File: src/rtl/spw_pkg.sv
// ============================================================================
// Module  : spw_pkg
// Brief   : Shared SpaceWire character types and link constants.
// Rev     : 1.0  initial release
// ============================================================================
`default_nettype none

package spw_pkg;

    localparam logic [1:0] SPW_EOP        = 2'b01;
    localparam logic [1:0] SPW_EEP        = 2'b10;
    localparam int         CREDIT_PER_FCT = 8;
    localparam int         MAX_CREDIT     = 56;
    localparam int         CREDIT_W       = 6;

    typedef struct packed {
        logic       lchar;
        logic [7:0] data;
    } spw_char_t;

    // Only EOP and EEP are legal L-chars on this path; other codes are dropped.
    function automatic logic spw_is_storable(input spw_char_t c);
        return !c.lchar || (c.data[1:0] == SPW_EOP) || (c.data[1:0] == SPW_EEP);
    endfunction

endpackage

`default_nettype wire

File: src/rtl/spw_credit_counter.sv
// ============================================================================
// Module  : spw_credit_counter
// Brief   : Flow-control credit register with FCT overflow detection.
// Rev     : 1.0  initial release
// ============================================================================
`default_nettype none

module spw_credit_counter
    import spw_pkg::*;
#(
    parameter int CREDIT_INC = CREDIT_PER_FCT,
    parameter int CREDIT_MAX = MAX_CREDIT
) (
    input  logic                clk,
    input  logic                reset,
    input  logic                fct_i,
    input  logic                consume_i,
    output logic [CREDIT_W-1:0] credit_o,
    output logic                has_credit_o,
    output logic                error_o
);

    localparam logic [CREDIT_W:0] c_INC = (CREDIT_W + 1)'(CREDIT_INC);
    localparam logic [CREDIT_W:0] c_MAX = (CREDIT_W + 1)'(CREDIT_MAX);

    logic [CREDIT_W-1:0] credit_q, credit_d;
    logic                error_q, error_d;
    logic [CREDIT_W:0]   w_after_use;
    logic [CREDIT_W:0]   w_with_fct;
    logic                w_use;

    assign w_use       = consume_i && (credit_q != '0);
    assign w_after_use = {1'b0, credit_q} - {{CREDIT_W{1'b0}}, w_use};
    assign w_with_fct  = w_after_use + c_INC;

    always_comb begin
        credit_d = w_after_use[CREDIT_W-1:0];
        error_d  = error_q;
        if (fct_i) begin
            // An FCT that would exceed the ceiling is dropped, not clipped.
            if (w_with_fct > c_MAX) begin
                error_d = 1'b1;
            end else begin
                credit_d = w_with_fct[CREDIT_W-1:0];
            end
        end
    end

    always_ff @(posedge clk) begin
        if (reset) begin
            credit_q <= '0;
            error_q  <= 1'b0;
        end else begin
            credit_q <= credit_d;
            error_q  <= error_d;
        end
    end

    assign credit_o     = credit_q;
    assign has_credit_o = (credit_q != '0);
    assign error_o      = error_q;

endmodule

`default_nettype wire

File: src/rtl/spw_tx_queue.sv
// ============================================================================
// Module  : spw_tx_queue
// Brief   : SpaceWire transmit character queue with credit-gated drain.
//           Optional flush input enabled by defining SPW_TX_FLUSH_EN.
// Rev     : 1.0  initial release
// ============================================================================
`default_nettype none

module spw_tx_queue
    import spw_pkg::*;
#(
    parameter int DEPTH_LOG2     = 3,
    parameter int CREDIT_PER_FCT = spw_pkg::CREDIT_PER_FCT,
    parameter int MAX_CREDIT     = spw_pkg::MAX_CREDIT
) (
    input  logic                clk,
    input  logic                reset,
`ifdef SPW_TX_FLUSH_EN
    input  logic                flush_i,
`endif
    input  logic [8:0]          dat_i,
    input  logic                stb_i,
    output logic                ack_o,
    output logic                full_o,
    output logic                empty_o,
    input  logic                tx_busy_i,
    input  logic                fct_i,
    output logic                nchar_o,
    output logic                lchar_o,
    output logic [7:0]          char_o,
    output logic [CREDIT_W-1:0] credit_o,
    output logic                credit_error_o
);

    localparam int DEPTH = 1 << DEPTH_LOG2;

    spw_char_t             mem_q [DEPTH];
    logic [DEPTH_LOG2-1:0] rp_q, rp_d, wp_q, wp_d;
    logic [DEPTH_LOG2:0]   count_q, count_d;
    logic                  ack_q, holdoff_q;
    logic                  nchar_q, nchar_d, lchar_q, lchar_d;
    logic [7:0]            char_q, char_d;

    logic                  w_flush;
    logic                  w_full, w_empty;
    logic                  w_accept, w_store, w_emit;
    logic                  w_has_credit;
    spw_char_t             w_in_char, w_head;

`ifdef SPW_TX_FLUSH_EN
    assign w_flush = flush_i;
`else
    assign w_flush = 1'b0;
`endif

    assign w_in_char = spw_char_t'(dat_i);
    assign w_head    = mem_q[rp_q];
    assign w_full    = (count_q == (DEPTH_LOG2 + 1)'(DEPTH));
    assign w_empty   = (count_q == '0);

    // Any accepted strobe is acked; only legal characters consume a slot.
    assign w_accept  = stb_i && !ack_q && !w_full;
    assign w_store   = w_accept && !w_flush && spw_is_storable(w_in_char);
    assign w_emit    = !w_empty && !tx_busy_i && w_has_credit && !holdoff_q && !w_flush;

    spw_credit_counter #(
        .CREDIT_INC (CREDIT_PER_FCT),
        .CREDIT_MAX (MAX_CREDIT)
    ) u_credit (
        .clk          (clk),
        .reset        (reset),
        .fct_i        (fct_i),
        .consume_i    (w_emit),
        .credit_o     (credit_o),
        .has_credit_o (w_has_credit),
        .error_o      (credit_error_o)
    );

    always_comb begin
        rp_d    = rp_q;
        wp_d    = wp_q;
        count_d = count_q;
        nchar_d = w_emit && !w_head.lchar;
        lchar_d = w_emit && w_head.lchar;
        char_d  = w_emit ? w_head.data : char_q;
        if (w_flush) begin
            rp_d    = wp_q;
            count_d = '0;
        end else begin
            if (w_store) begin
                wp_d = wp_q + 1'b1;
            end
            if (w_emit) begin
                rp_d = rp_q + 1'b1;
            end
            case ({w_store, w_emit})
                2'b10:   count_d = count_q + 1'b1;
                2'b01:   count_d = count_q - 1'b1;
                default: count_d = count_q;
            endcase
        end
    end

    always_ff @(posedge clk) begin
        if (reset) begin
            rp_q      <= '0;
            wp_q      <= '0;
            count_q   <= '0;
            ack_q     <= 1'b0;
            holdoff_q <= 1'b0;
            nchar_q   <= 1'b0;
            lchar_q   <= 1'b0;
            char_q    <= '0;
        end else begin
            rp_q      <= rp_d;
            wp_q      <= wp_d;
            count_q   <= count_d;
            ack_q     <= w_accept;
            holdoff_q <= w_emit;
            nchar_q   <= nchar_d;
            lchar_q   <= lchar_d;
            char_q    <= char_d;
        end
    end

    // Store and drain never target the same slot: that needs count 0 or DEPTH.
    for (genvar gi = 0; gi < DEPTH; gi++) begin : g_slot
        always_ff @(posedge clk) begin
            if (reset || w_flush) begin
                mem_q[gi] <= '0;
            end else if (w_store && (wp_q == DEPTH_LOG2'(gi))) begin
                mem_q[gi] <= w_in_char;
            end else if (w_emit && (rp_q == DEPTH_LOG2'(gi))) begin
                mem_q[gi] <= '0;
            end
        end
    end

    assign ack_o   = ack_q;
    assign full_o  = w_full;
    assign empty_o = w_empty;
    assign nchar_o = nchar_q;
    assign lchar_o = lchar_q;
    assign char_o  = char_q;

endmodule

`default_nettype wire

File: config.mk
export PLATFORM = ihp-sg13g2
export DESIGN_NAME = spw_tx_queue
export DESIGN_NICKNAME = d
export VERILOG_FILES = /design/src/rtl/spw_pkg.sv /design/src/rtl/spw_credit_counter.sv /design/src/rtl/spw_tx_queue.sv
export SDC_FILE = /design/constraint.sdc
export NUM_CORES = 1
export LEC_CHECK = 0
export BUFFER_PORTS_ARGS = -buffer_cell sg13g2_buf_2
export CAP_MARGIN = 20
export CORE_AREA = 22 22 200 203
export DETAILED_ROUTE_END_ITERATION = 10
export DIE_AREA = 0 0 222 225
export GPL_TIMING_DRIVEN = 0
export HOLD_SLACK_MARGIN = 0.02
export PLACE_DENSITY = 0.56
export SYNTH_ARGS = -nofsm -noshare
export SYNTH_HDL_FRONTEND = slang
export SYNTH_SLANG_ARGS = --single-unit
File: constraint.sdc
create_clock -name clk -period 1.3 [get_ports clk]
set_clock_uncertainty 0.15 [all_clocks]
set_input_delay 0.065 -clock clk [delete_from_list [all_inputs] [get_ports clk]]
set_output_delay 0.065 -clock clk [all_outputs]
set_load 0.01 [all_outputs]
==> results.sh, run 1 <==
export IMPL_drv_fanout=1
export IMPL_path_cells="nor3_2 > a221oi_1 > buf_2 > buf_8 > buf_16 > nand3_1 > buf_4 > buf_16 > buf_16 > buf_16 > o21ai_1"
export IMPL_worstHoldStart="tx_busy_i"
export IMPL_r2r_start="count_q[0]$_SDFFE_PP0P_"
export IMPL_hold_end="u_credit.credit_o[0]$_SDFF_PP0_"
export IMPL_grt_pass1_wl_um=33800
export IMPL_antenna_found_initial=0
export IMPL_antenna_cells=0
export IMPL_violations="max-fanout violations, negative setup slack"
export IMPL_start_util_pct=29.7
export IMPL_instances_no_fill=765
export IMPL_power_leakage_uw=1.23
export IMPL_cts_sinks=104
export IMPL_seqPwrFrac_pct=52.2
export IMPL_viasPerCell=6.07
export IMPL_wl_metal3_um=9000
export IMPL_root_buffer="buf_8"
export IMPL_final_cell_mix="tiehi (104), dfrbpq_1 (95), o21ai_1 (85), nand3_1 (68), buf_1 (60)"
export IMPL_post_drt_wl_per_cell_um=29.6
export IMPL_grt_pass1_vias=4712
export IMPL_io_pins=34
export IMPL_insertion_delay_ps=300
export IMPL_cts_buffer_depth=2
export IMPL_fin_crit_ps=1530
export IMPL_status="finished with violations"
export IMPL_detail_route_antenna_nets=0
export IMPL_powerDensity_nw_per_um2=652
export IMPL_via_count=4644
export IMPL_area_delta_synth_final_pct=45.5
export IMPL_rrSetupSlack_ps=-230
export IMPL_design_die_area_um2=50000
export IMPL_totalWireLength_um=22700
export IMPL_core_area_um2=31600
export IMPL_worstRegToRegCells=11
export IMPL_drv_slew=0
export IMPL_power_share_switching_pct=19.2
export IMPL_synthCells=492
export IMPL_grt_use_total_pct=6.01
export IMPL_worstSetupEndpointType="register"
export IMPL_grt_max_degree=17
export IMPL_synth_area_um2=9390
export IMPL_std_cell_rows=47
export IMPL_die_x_um=222
export IMPL_switchingPower_uw=1710
export IMPL_p_clk_share_pct=31.9
export IMPL_dr_wl_metal4_um=913
export IMPL_peakVddDrop_mv=10.0
export IMPL_drt_pass1_iterations=4
export IMPL_crit_required_ps=1300
export IMPL_max_stage_delay_ps=210
export IMPL_cts_made_buffers=17
export IMPL_relSlewSlack_pct=88.2
export IMPL_tightest_slew_ps=295
export IMPL_wl_metal2_um=12700
export IMPL_final_common_cell="tiehi"
export IMPL_worst_setup_path_type="reg2reg"
export IMPL_synth_seq_area_share_pct=54.3
export IMPL_gp_congestion=0.465
export IMPL_synthDistinctLibCells=33
export IMPL_drt_iter0_markers=295
export IMPL_path_max_fanout=8
export IMPL_intPower_uw=7190
export IMPL_cts_htree_levels=4
export IMPL_syn_area_per_cell_um2=19.1
export IMPL_timing_hold_ws_ps=31.3
export IMPL_hp_class="in2reg"
export IMPL_drv_cap=0
export IMPL_hold_violations=0
export IMPL_setup_tns_ps=-14790
export IMPL_fin_nets=773
export IMPL_rsz0062_at_grt="yes"
export IMPL_crit_start="count_q[0]$_SDFFE_PP0P_"
export IMPL_clk_pin_slew_ps=30
export IMPL_die_y_um=225
export IMPL_arrival_ps=1530
export IMPL_setup_slack_ps=-234
export IMPL_cp_common_cell="buf_16"
export IMPL_ys_seq_elements=104
export IMPL_start_kind="register"
export IMPL_ys_warn_count=1
export IMPL_max_freq_mhz=652
export IMPL_finalCritPeriodShare_pct=118
export IMPL_hold_path_depth=4
export IMPL_dp_cells=668
export IMPL_timing_rr_end="mem_q[0][6]$_SDFFCE_PP0P_"
export IMPL_cpMaxStageDelayCell="dfrbpq_2"
export IMPL_fill_cells=1866
export IMPL_cts_tree="done"
export IMPL_tap_cells=0
export IMPL_drive_gt1_share_pct=23.0
export IMPL_drc_errors=0
export IMPL_setup_viol=92
export IMPL_dp_hpwl_um=16100
export IMPL_grt_overflow=0
export IMPL_highest_layer="Metal5"
export IMPL_io_buffers=32
export IMPL_combPwrFrac_pct=15.9
## metrics by stage
stage / area (um2) / setup slack [ps] / utilization (%) / power (uW)
6_report: 13700 / -234 / 43.3 / 8900
5_1_grt: 13700 / -335 / 43.3 / 9160
4_1_cts: 13200 / -219 / 41.9 / 8810
3_5_place_dp: 10700 / -823 / 34.0 / 5650
3_3_place_gp: 10400 / -294 / 33.1 / 5590
2_1_floorplan: 10100 / 7.33 / - / 5310
## what timing repair did
item / CTS / global route
pin swaps: 58 / 14
endpoints found under the hold margin: 79 / 0
hold buffers: 14 / 0
cloned: 0 / 0
resized for setup: 154 / 43
setup buffers: 42 / 22
endpoints found under the setup margin: 94 / 102
## cell families (layout without fill, tap and decap cells)
kind of cell,after synthesis,after routing,share of synthesized area (%)
AND/OR/NAND/NOR,180,180,17.5
AO/OA/AOI/OAI,127,127,13.0
flip-flops,104,104,54.3
buffers and inverters,51,221,6.03
multiplexers,22,22,8.08
XOR/XNOR,7,7,1.08
other,1,104,0.0773
## cell type report
cell class,count,area (um2),share of cell area (%)
Clock inverter,8,43.5,0.319
Clock buffer,17,749,5.49
Multi-Input combinational cell,336,3830,28.1
Tie cell,104,755,5.53
Inverter,8,43.5,0.319
Timing Repair Buffer,150,2410,17.7
Sequential cell,104,5110,37.4
Buffer,38,708,5.18
## synth_stat cells, drive strengths merged
master / n / area (um2)
dfrbpq: 104 / 5090
o21ai: 85 / 771
nand2b: 2 / 18.1
or2: 6 / 58.1
or4: 3 / 47.2
a21o: 4 / 52.6
mux2: 4 / 72.6
and2: 7 / 63.5
mux4: 18 / 686
a221oi: 2 / 29.0
nor4: 2 / 43.5
nand3: 68 / 617
tiehi: 1 / 7.26
inv: 8 / 43.5
a21oi: 33 / 332
and3: 2 / 25.4
nand4: 15 / 163
nor3: 14 / 134
buf: 43 / 523
xnor2: 7 / 102
nor2: 16 / 116
nand2: 30 / 218
nor2b: 15 / 136
a22oi: 3 / 32.5
## power by group through the flow
stage,combinational [uW],clock [uW],sequential [uW]
after floorplan,639,0,4670
after global placement,926,0,4670
after detailed placement,976,0,4670
after CTS,1310,2860,4640
after global routing,1520,2990,4660
final,1420,2840,4650
## state kept, by name (all words and copies together), names as in the netlist, named ones only
| register | cells |
|---|---|
| rp_q | 3 |
| holdoff_q | 1 |
| ack_o | 1 |
| u_credit.error_o | 1 |
| u_credit.credit_o | 6 |
| mem_q | 72 |
| nchar_o | 1 |
| lchar_o | 1 |
| char_o | 8 |
| wp_q | 3 |
| count_q | 4 |
## worst max path at each step
stage / to / depth (start not counted)
5_1_grt: mem_q[6][3]$_SDFFCE_PP0P_ / 11
4_1_cts: mem_q[0][6]$_SDFFCE_PP0P_ / 12
3_3_place_gp: nchar_o$_SDFF_PP0_ / 5
6_report: mem_q[0][6]$_SDFFCE_PP0P_ / 11
3_5_place_dp: nchar_o$_SDFF_PP0_ / 7
2_1_floorplan: count_q[3]$_SDFFE_PP0P_ / 7
## per-layer routing
metal | vias up | global-route usage, %
Metal5 | - | 0
Metal4 | 2 | 0.360
Metal3 | 103 | 8.66
Metal2 | 2215 | 15.8
Metal1 | 2324 | -
## worst max-delay path, delay by kind of cell, from the launching register on
kind | cells | cell delay (ps)
buffers and inverters | 7 | 630
AOI/OAI and AO/OA | 2 | 260
and+or+nand+nor | 2 | 120
DFF | 1 | 210
Power figures use the tool's default switching activity.
==> run 2, diff against run 1 <==
--- a/config.mk
+++ b/config.mk
@@ -12,7 +12,8 @@
 export DIE_AREA = 0 0 222 225
 export GPL_TIMING_DRIVEN = 0
 export HOLD_SLACK_MARGIN = 0.02
-export PLACE_DENSITY = 0.56
+export MAX_ROUTING_LAYER = Metal4
+export PLACE_DENSITY = 0.54
 export SYNTH_ARGS = -nofsm -noshare
 export SYNTH_HDL_FRONTEND = slang
 export SYNTH_SLANG_ARGS = --single-unit
==> run 2 against run 1 <==
Compared with the run above:
- the run still ends with max-fanout violations, negative setup slack unresolved
- clock-buffer cell count grew 7
- sequential power is essentially flat
- wire length grew 1.9%
- core utilization grew 0.58 points
- setup slack lost 47 ps
- via count shrank 0.50%
- power grew 2.4%
- die area is the same
- non-clock buffer count grew 7
- highest routed layer is now Metal4
==> results.sh, run 2 (same netlist as run 1, synthesis figures left out) <==
export IMPL_status="finished with violations"
export IMPL_violations="max-fanout violations, negative setup slack"
export IMPL_path_buf_inv=7
export IMPL_setup_viol=95
export IMPL_top_register="mem_q"
export IMPL_path_delay_family="buffers and inverters"
export IMPL_start_kind="register"
export IMPL_fin_nets=780
export IMPL_wl_metal2_um=12900
export IMPL_clk_pin_slew_ps=30
export IMPL_rsz0062_at_grt="yes"
export IMPL_cts_buffer_depth=2
export IMPL_wl_metal3_um=9510
export IMPL_power_leakage_uw=1.22
export IMPL_worstSetupEndpointType="register"
export IMPL_cts_htree_levels=4
export IMPL_tap_cells=0
export IMPL_largest_reg_flops=72
export IMPL_root_buffer="buf_8"
export IMPL_viasPerCell=5.93
export IMPL_grt_use_total_pct=8.48
export IMPL_dr_wl_metal4_um=702
export IMPL_cpMaxStageDelayCell="dfrbpq_2"
export IMPL_max_stage_delay_ps=210
export IMPL_area_delta_synth_final_pct=47.4
export IMPL_worst_setup_path_type="reg2reg"
export IMPL_powerDensity_nw_per_um2=659
export IMPL_drive_gt1_share_pct=23.1
export IMPL_relSlewSlack_pct=87.4
export IMPL_fill_cells=1862
export IMPL_std_cell_rows=47
export IMPL_finalCritPeriodShare_pct=122
export IMPL_crit_required_ps=1310
export IMPL_setup_slack_ps=-281
export IMPL_antenna_found_initial=0
export IMPL_path_max_fanout=8
export IMPL_hold_violations=0
export IMPL_via_count=4621
export IMPL_fin_crit_ps=1580
export IMPL_drv_cap=0
export IMPL_cp_common_cell="buf_16"
export IMPL_cts_made_buffers=17
export IMPL_peakVddDrop_mv=23.4
export IMPL_drv_fanout=1
export IMPL_final_cell_mix="tiehi (104), dfrbpq_1 (96), o21ai_1 (85), buf_1 (68), nand3_1 (68)"
export IMPL_die_y_um=225
export IMPL_hp_class="in2reg"
export IMPL_cts_sinks=104
export IMPL_timing_hold_ws_ps=81.7
export IMPL_final_common_cell="tiehi"
export IMPL_io_buffers=32
export IMPL_tightest_slew_ps=316
export IMPL_dp_hpwl_um=15700
export IMPL_totalWireLength_um=23100
export IMPL_gp_congestion=0.579
export IMPL_grt_pass1_wl_um=34100
export IMPL_arrival_ps=1590
export IMPL_insertion_delay_ps=300
export IMPL_antenna_cells=0
export IMPL_drt_iter0_markers=220
export IMPL_grt_overflow=0
export IMPL_grt_max_degree=17
export IMPL_max_freq_mhz=633
export IMPL_grt_pass1_vias=4676
export IMPL_start_util_pct=29.7
export IMPL_drt_pass1_iterations=4
export IMPL_detail_route_antenna_nets=0
export IMPL_drc_errors=0
export IMPL_post_drt_wl_per_cell_um=29.7
export IMPL_final_core_util_pct=43.9
export IMPL_cts_tree="done"
export IMPL_io_pins=34
export IMPL_die_x_um=222
export IMPL_core_area_um2=31600
export IMPL_drv_slew=0
export IMPL_design_die_area_um2=50000
export IMPL_path_cells="nor3_2 > a221oi_1 > buf_2 > buf_8 > buf_16 > nand3_1 > buf_4 > buf_8 > buf_16 > buf_16 > o21ai_1"
## run 2: cell types whose count changed in the layout (fill, tap and decap cells not counted), sizes merged
cell         previous run  this run
buf                   191       203
dlygate4sd3            14        16
## run 2: worst register-to-register path, stage delays in order, from the launching register on
cell,delay (ps)
dfrbpq_2,210
nor3_2,60
a221oi_1,170
buf_2,160
buf_8,100
buf_16,70
nand3_1,90
buf_4,120
buf_8,80
buf_16,70
buf_16,70
o21ai_1,90
## run 2: final timing paths
kind         cells past startpoint                         to                      start  slack, ps
max reg2reg                     11  mem_q[1][5]$_SDFFCE_PP0P_    count_q[0]$_SDFFE_PP0P_       -280
max                             11  mem_q[1][5]$_SDFFCE_PP0P_    count_q[0]$_SDFFE_PP0P_       -280
min                              6  mem_q[2][0]$_SDFFCE_PP0P_                      reset         80
min reg2reg                      2  mem_q[1][6]$_SDFFCE_PP0P_  mem_q[1][6]$_SDFFCE_PP0P_        140
## run 2: layout make-up
class | count | area [um2] | share of cell area, %
clock buffer | 24 | 800 | 5.78
buffer | 34 | 588 | 4.25
timing repair buffer | 161 | 2660 | 19.2
sequential | 104 | 5110 | 36.9
inverter | 8 | 43.5 | 0.315
multi-input combinational | 336 | 3840 | 27.7
tie | 104 | 755 | 5.46
clock inverter | 8 | 43.5 | 0.315
## run 2: routing by layer
metal / vias to the layer above / global-route usage (%) / share of wire (%)
Metal1: 2346 / - / -
Metal2: 2149 / 15.8 / 56
Metal3: 126 / 9.30 / 41
Metal4: 0 / 0.0702 / 3.0
Metal5: - / - / 0
## run 2: where the power goes
group          switching, uW  total, uW  internal (uW)
registers               75.9       4640           4560
logic                    689       1540            852
clock network           1010       2930           1920
## run 2: repair_timing
item                       in CTS  in global routing
resized for setup             150                 54
pin swaps                      47                 33
hold endpoints to repair       81                  0
hold buffers                   16                  0
setup buffers                  38                 38
setup endpoints to repair      98                102
## run 2: stage by stage
stage                     std cells  power [uW]  worst slack (ps)  TNS (ps)  instance area [um2]
after floorplan                 595        5310              7.33         0                10100
after global placement          627        5600              -315    -19250                10400
after detailed placement        668        5650              -805    -48360                10700
after CTS                       749        9010              -234    -15150                13200
after global routing            779        9390              -379    -27000                13800
final                           779        9110              -281    -18460                13800
==> run 3, diff against run 2 <==
--- a/config.mk
+++ b/config.mk
@@ -12,7 +12,6 @@
 export DIE_AREA = 0 0 222 225
 export GPL_TIMING_DRIVEN = 0
 export HOLD_SLACK_MARGIN = 0.02
-export MAX_ROUTING_LAYER = Metal4
 export PLACE_DENSITY = 0.54
 export SYNTH_ARGS = -nofsm -noshare
 export SYNTH_HDL_FRONTEND = slang
==> run 3 against run 2 <==
Compared with the run above:
- the run still ends with max-fanout violations, negative setup slack unresolved
- via count is essentially flat
- power is essentially flat
- register-to-register slack is essentially flat
- wire length grew 0.65%
- sequential cell count is the same
- largest cell class unchanged
==> results.sh, run 3 (same netlist as run 1, synthesis figures left out) <==
export IMPL_max_stage_delay_ps=210
export IMPL_timing_rr_end="mem_q[1][4]$_SDFFCE_PP0P_"
export IMPL_core_area_um2=31600
export IMPL_rsz0062_at_grt="yes"
export IMPL_start_util_pct=29.7
export IMPL_hp_class="in2reg"
export IMPL_fin_crit_ps=1590
export IMPL_post_drt_wl_per_cell_um=29.9
export IMPL_io_buffers=32
export IMPL_finalCritPeriodShare_pct=122
export IMPL_gp_congestion=0.470
export IMPL_total_power_uw=9110
export IMPL_drv_slew=0
export IMPL_final_cell_mix="tiehi (104), dfrbpq_1 (96), o21ai_1 (85), buf_1 (68), nand3_1 (68)"
export IMPL_antenna_found_initial=0
export IMPL_switchingPower_uw=1780
export IMPL_powerDensity_nw_per_um2=659
export IMPL_tightest_slew_ps=318
export IMPL_antenna_cells=0
export IMPL_r2r_start="count_q[0]$_SDFFE_PP0P_"
export IMPL_drt_iter0_markers=261
export IMPL_power_share_switching_pct=19.5
export IMPL_hold_path_depth=6
export IMPL_fill_cells=1862
export IMPL_tap_cells=0
export IMPL_die_x_um=222
export IMPL_worstHoldStart="reset"
export IMPL_hold_violations=0
export IMPL_cpMaxStageDelayCell="dfrbpq_2"
export IMPL_cp_common_cell="buf_16"
export IMPL_cts_tree="done"
export IMPL_combPwrFrac_pct=16.8
export IMPL_p_clk_share_pct=32.2
export IMPL_multi_input_area_um2=3830
export IMPL_grt_overflow=0
export IMPL_via_count=4619
export IMPL_grt_use_total_pct=6.14
export IMPL_drive_gt1_share_pct=22.8
export IMPL_worstRegToRegCells=11
export IMPL_largest_reg_flops=72
export IMPL_hold_end="mem_q[2][0]$_SDFFCE_PP0P_"
export IMPL_worst_setup_path_type="reg2reg"
export IMPL_std_cell_rows=47
export IMPL_top_register="mem_q"
export IMPL_area_delta_synth_final_pct=47.2
export IMPL_rrSetupSlack_ps=-290
export IMPL_relSlewSlack_pct=87.3
export IMPL_status="finished with violations"
export IMPL_root_buffer="buf_8"
export IMPL_clk_pin_slew_ps=30
export IMPL_drv_fanout=1
export IMPL_seqPwrFrac_pct=50.9
export IMPL_design_die_area_um2=50000
export IMPL_insertion_delay_ps=300
export IMPL_cts_sinks=104
export IMPL_grt_pass1_vias=4640
export IMPL_setup_slack_ps=-290
export IMPL_fin_area_um2=13800
export IMPL_max_freq_mhz=629
export IMPL_arrival_ps=1610
export IMPL_fin_nets=779
export IMPL_path_max_fanout=8
export IMPL_peakVddDrop_mv=23.7
export IMPL_intPower_uw=7330
export IMPL_violations="max-fanout violations, negative setup slack"
export IMPL_die_y_um=225
export IMPL_seq_area_um2=5110
export IMPL_start_kind="register"
export IMPL_drv_cap=0
export IMPL_dp_hpwl_um=15700
export IMPL_power_leakage_uw=1.22
export IMPL_worstSetupEndpointType="register"
export IMPL_drt_pass1_iterations=5
export IMPL_detail_route_antenna_nets=0
export IMPL_path_cells="nor3_2 > a221oi_1 > buf_2 > buf_8 > buf_16 > nand3_1 > buf_4 > buf_8 > buf_16 > buf_16 > o21ai_1"
export IMPL_cts_buffer_depth=2
export IMPL_drc_errors=0
export IMPL_io_pins=34
export IMPL_final_common_cell="tiehi"
export IMPL_grt_max_degree=17
export IMPL_setup_viol=94
export IMPL_cts_htree_levels=4
export IMPL_cts_made_buffers=17
export IMPL_totalWireLength_um=23200
export IMPL_crit_required_ps=1320
export IMPL_placed_area_um2=10700
export IMPL_viasPerCell=5.94
export IMPL_grt_pass1_wl_um=34000
==> run 3: final cells by class <==
type	instances	share of cell area (%)
multi-input combinational	336	27.7
inverter	8	0.315
clock buffer	24	5.79
clock inverter	8	0.315
timing repair buffer	160	19.2
tie	104	5.46
sequential	104	37.0
buffer	34	4.25
==> run 3: power by group through the flow <==
stage                     sequential (uW)  combinational, uW  clock, uW
after floorplan                      4670                639          0
after global placement               4670                932          0
after detailed placement             4670                974          0
after CTS                            4640               1390       2970
after global routing                 4650               1640       3100
final                                4640               1540       2940
==> run 3: metal layers <==
layer,up-vias,track usage (%),wire [um]
Metal2,2110,15.9,12800
Metal1,2340,-,-
Metal5,-,0,63
Metal3,164,9.29,9490
Metal4,5,0,884
==> run 3: worst max-delay path: cells and delay by family (launching register included) <==
| family | cells | cell delay [ps] |
|---|---|---|
| flip-flops | 1 | 210 |
| buffers and inverters | 7 | 660 |
| AND/OR/NAND/NOR | 2 | 160 |
| AO/OA/AOI/OAI | 2 | 260 |
==> run 3: stage by stage <==
stage	hold WS (ps)	worst slack [ps]	util (%)	instances	setup TNS, ps
2_1_floorplan	20.1	7.33	-	595	0
4_1_cts	33.2	-234	41.9	749	-15150
3_5_place_dp	100	-805	34.0	668	-48360
3_3_place_gp	97.7	-315	33.1	627	-19250
6_report	88.8	-290	43.8	778	-18960
5_1_grt	76.7	-379	43.8	778	-27090
==> run 3: repair_timing <==
| item | CTS | global route |
|---|---|---|
| gates resized for setup | 150 | 51 |
| hold buffers | 16 | 0 |
| endpoints found under the setup margin | 98 | 102 |
| pin swaps | 47 | 34 |
| hold endpoints to repair | 81 | 0 |
| setup buffers | 38 | 40 |
==> run 3: worst max-delay path by stage <==
stage                                     from                   endpoint
6_report               count_q[0]$_SDFFE_PP0P_  mem_q[1][4]$_SDFFCE_PP0P_
5_1_grt                count_q[0]$_SDFFE_PP0P_  mem_q[1][5]$_SDFFCE_PP0P_
4_1_cts                count_q[1]$_SDFFE_PP0P_  mem_q[1][8]$_SDFFCE_PP0P_
3_5_place_dp                          register     char_o[3]$_SDFFE_PP0P_
3_3_place_gp                          register     char_o[3]$_SDFFE_PP0P_
2_1_floorplan  u_credit.credit_o[3]$_SDFF_PP0_    count_q[3]$_SDFFE_PP0P_
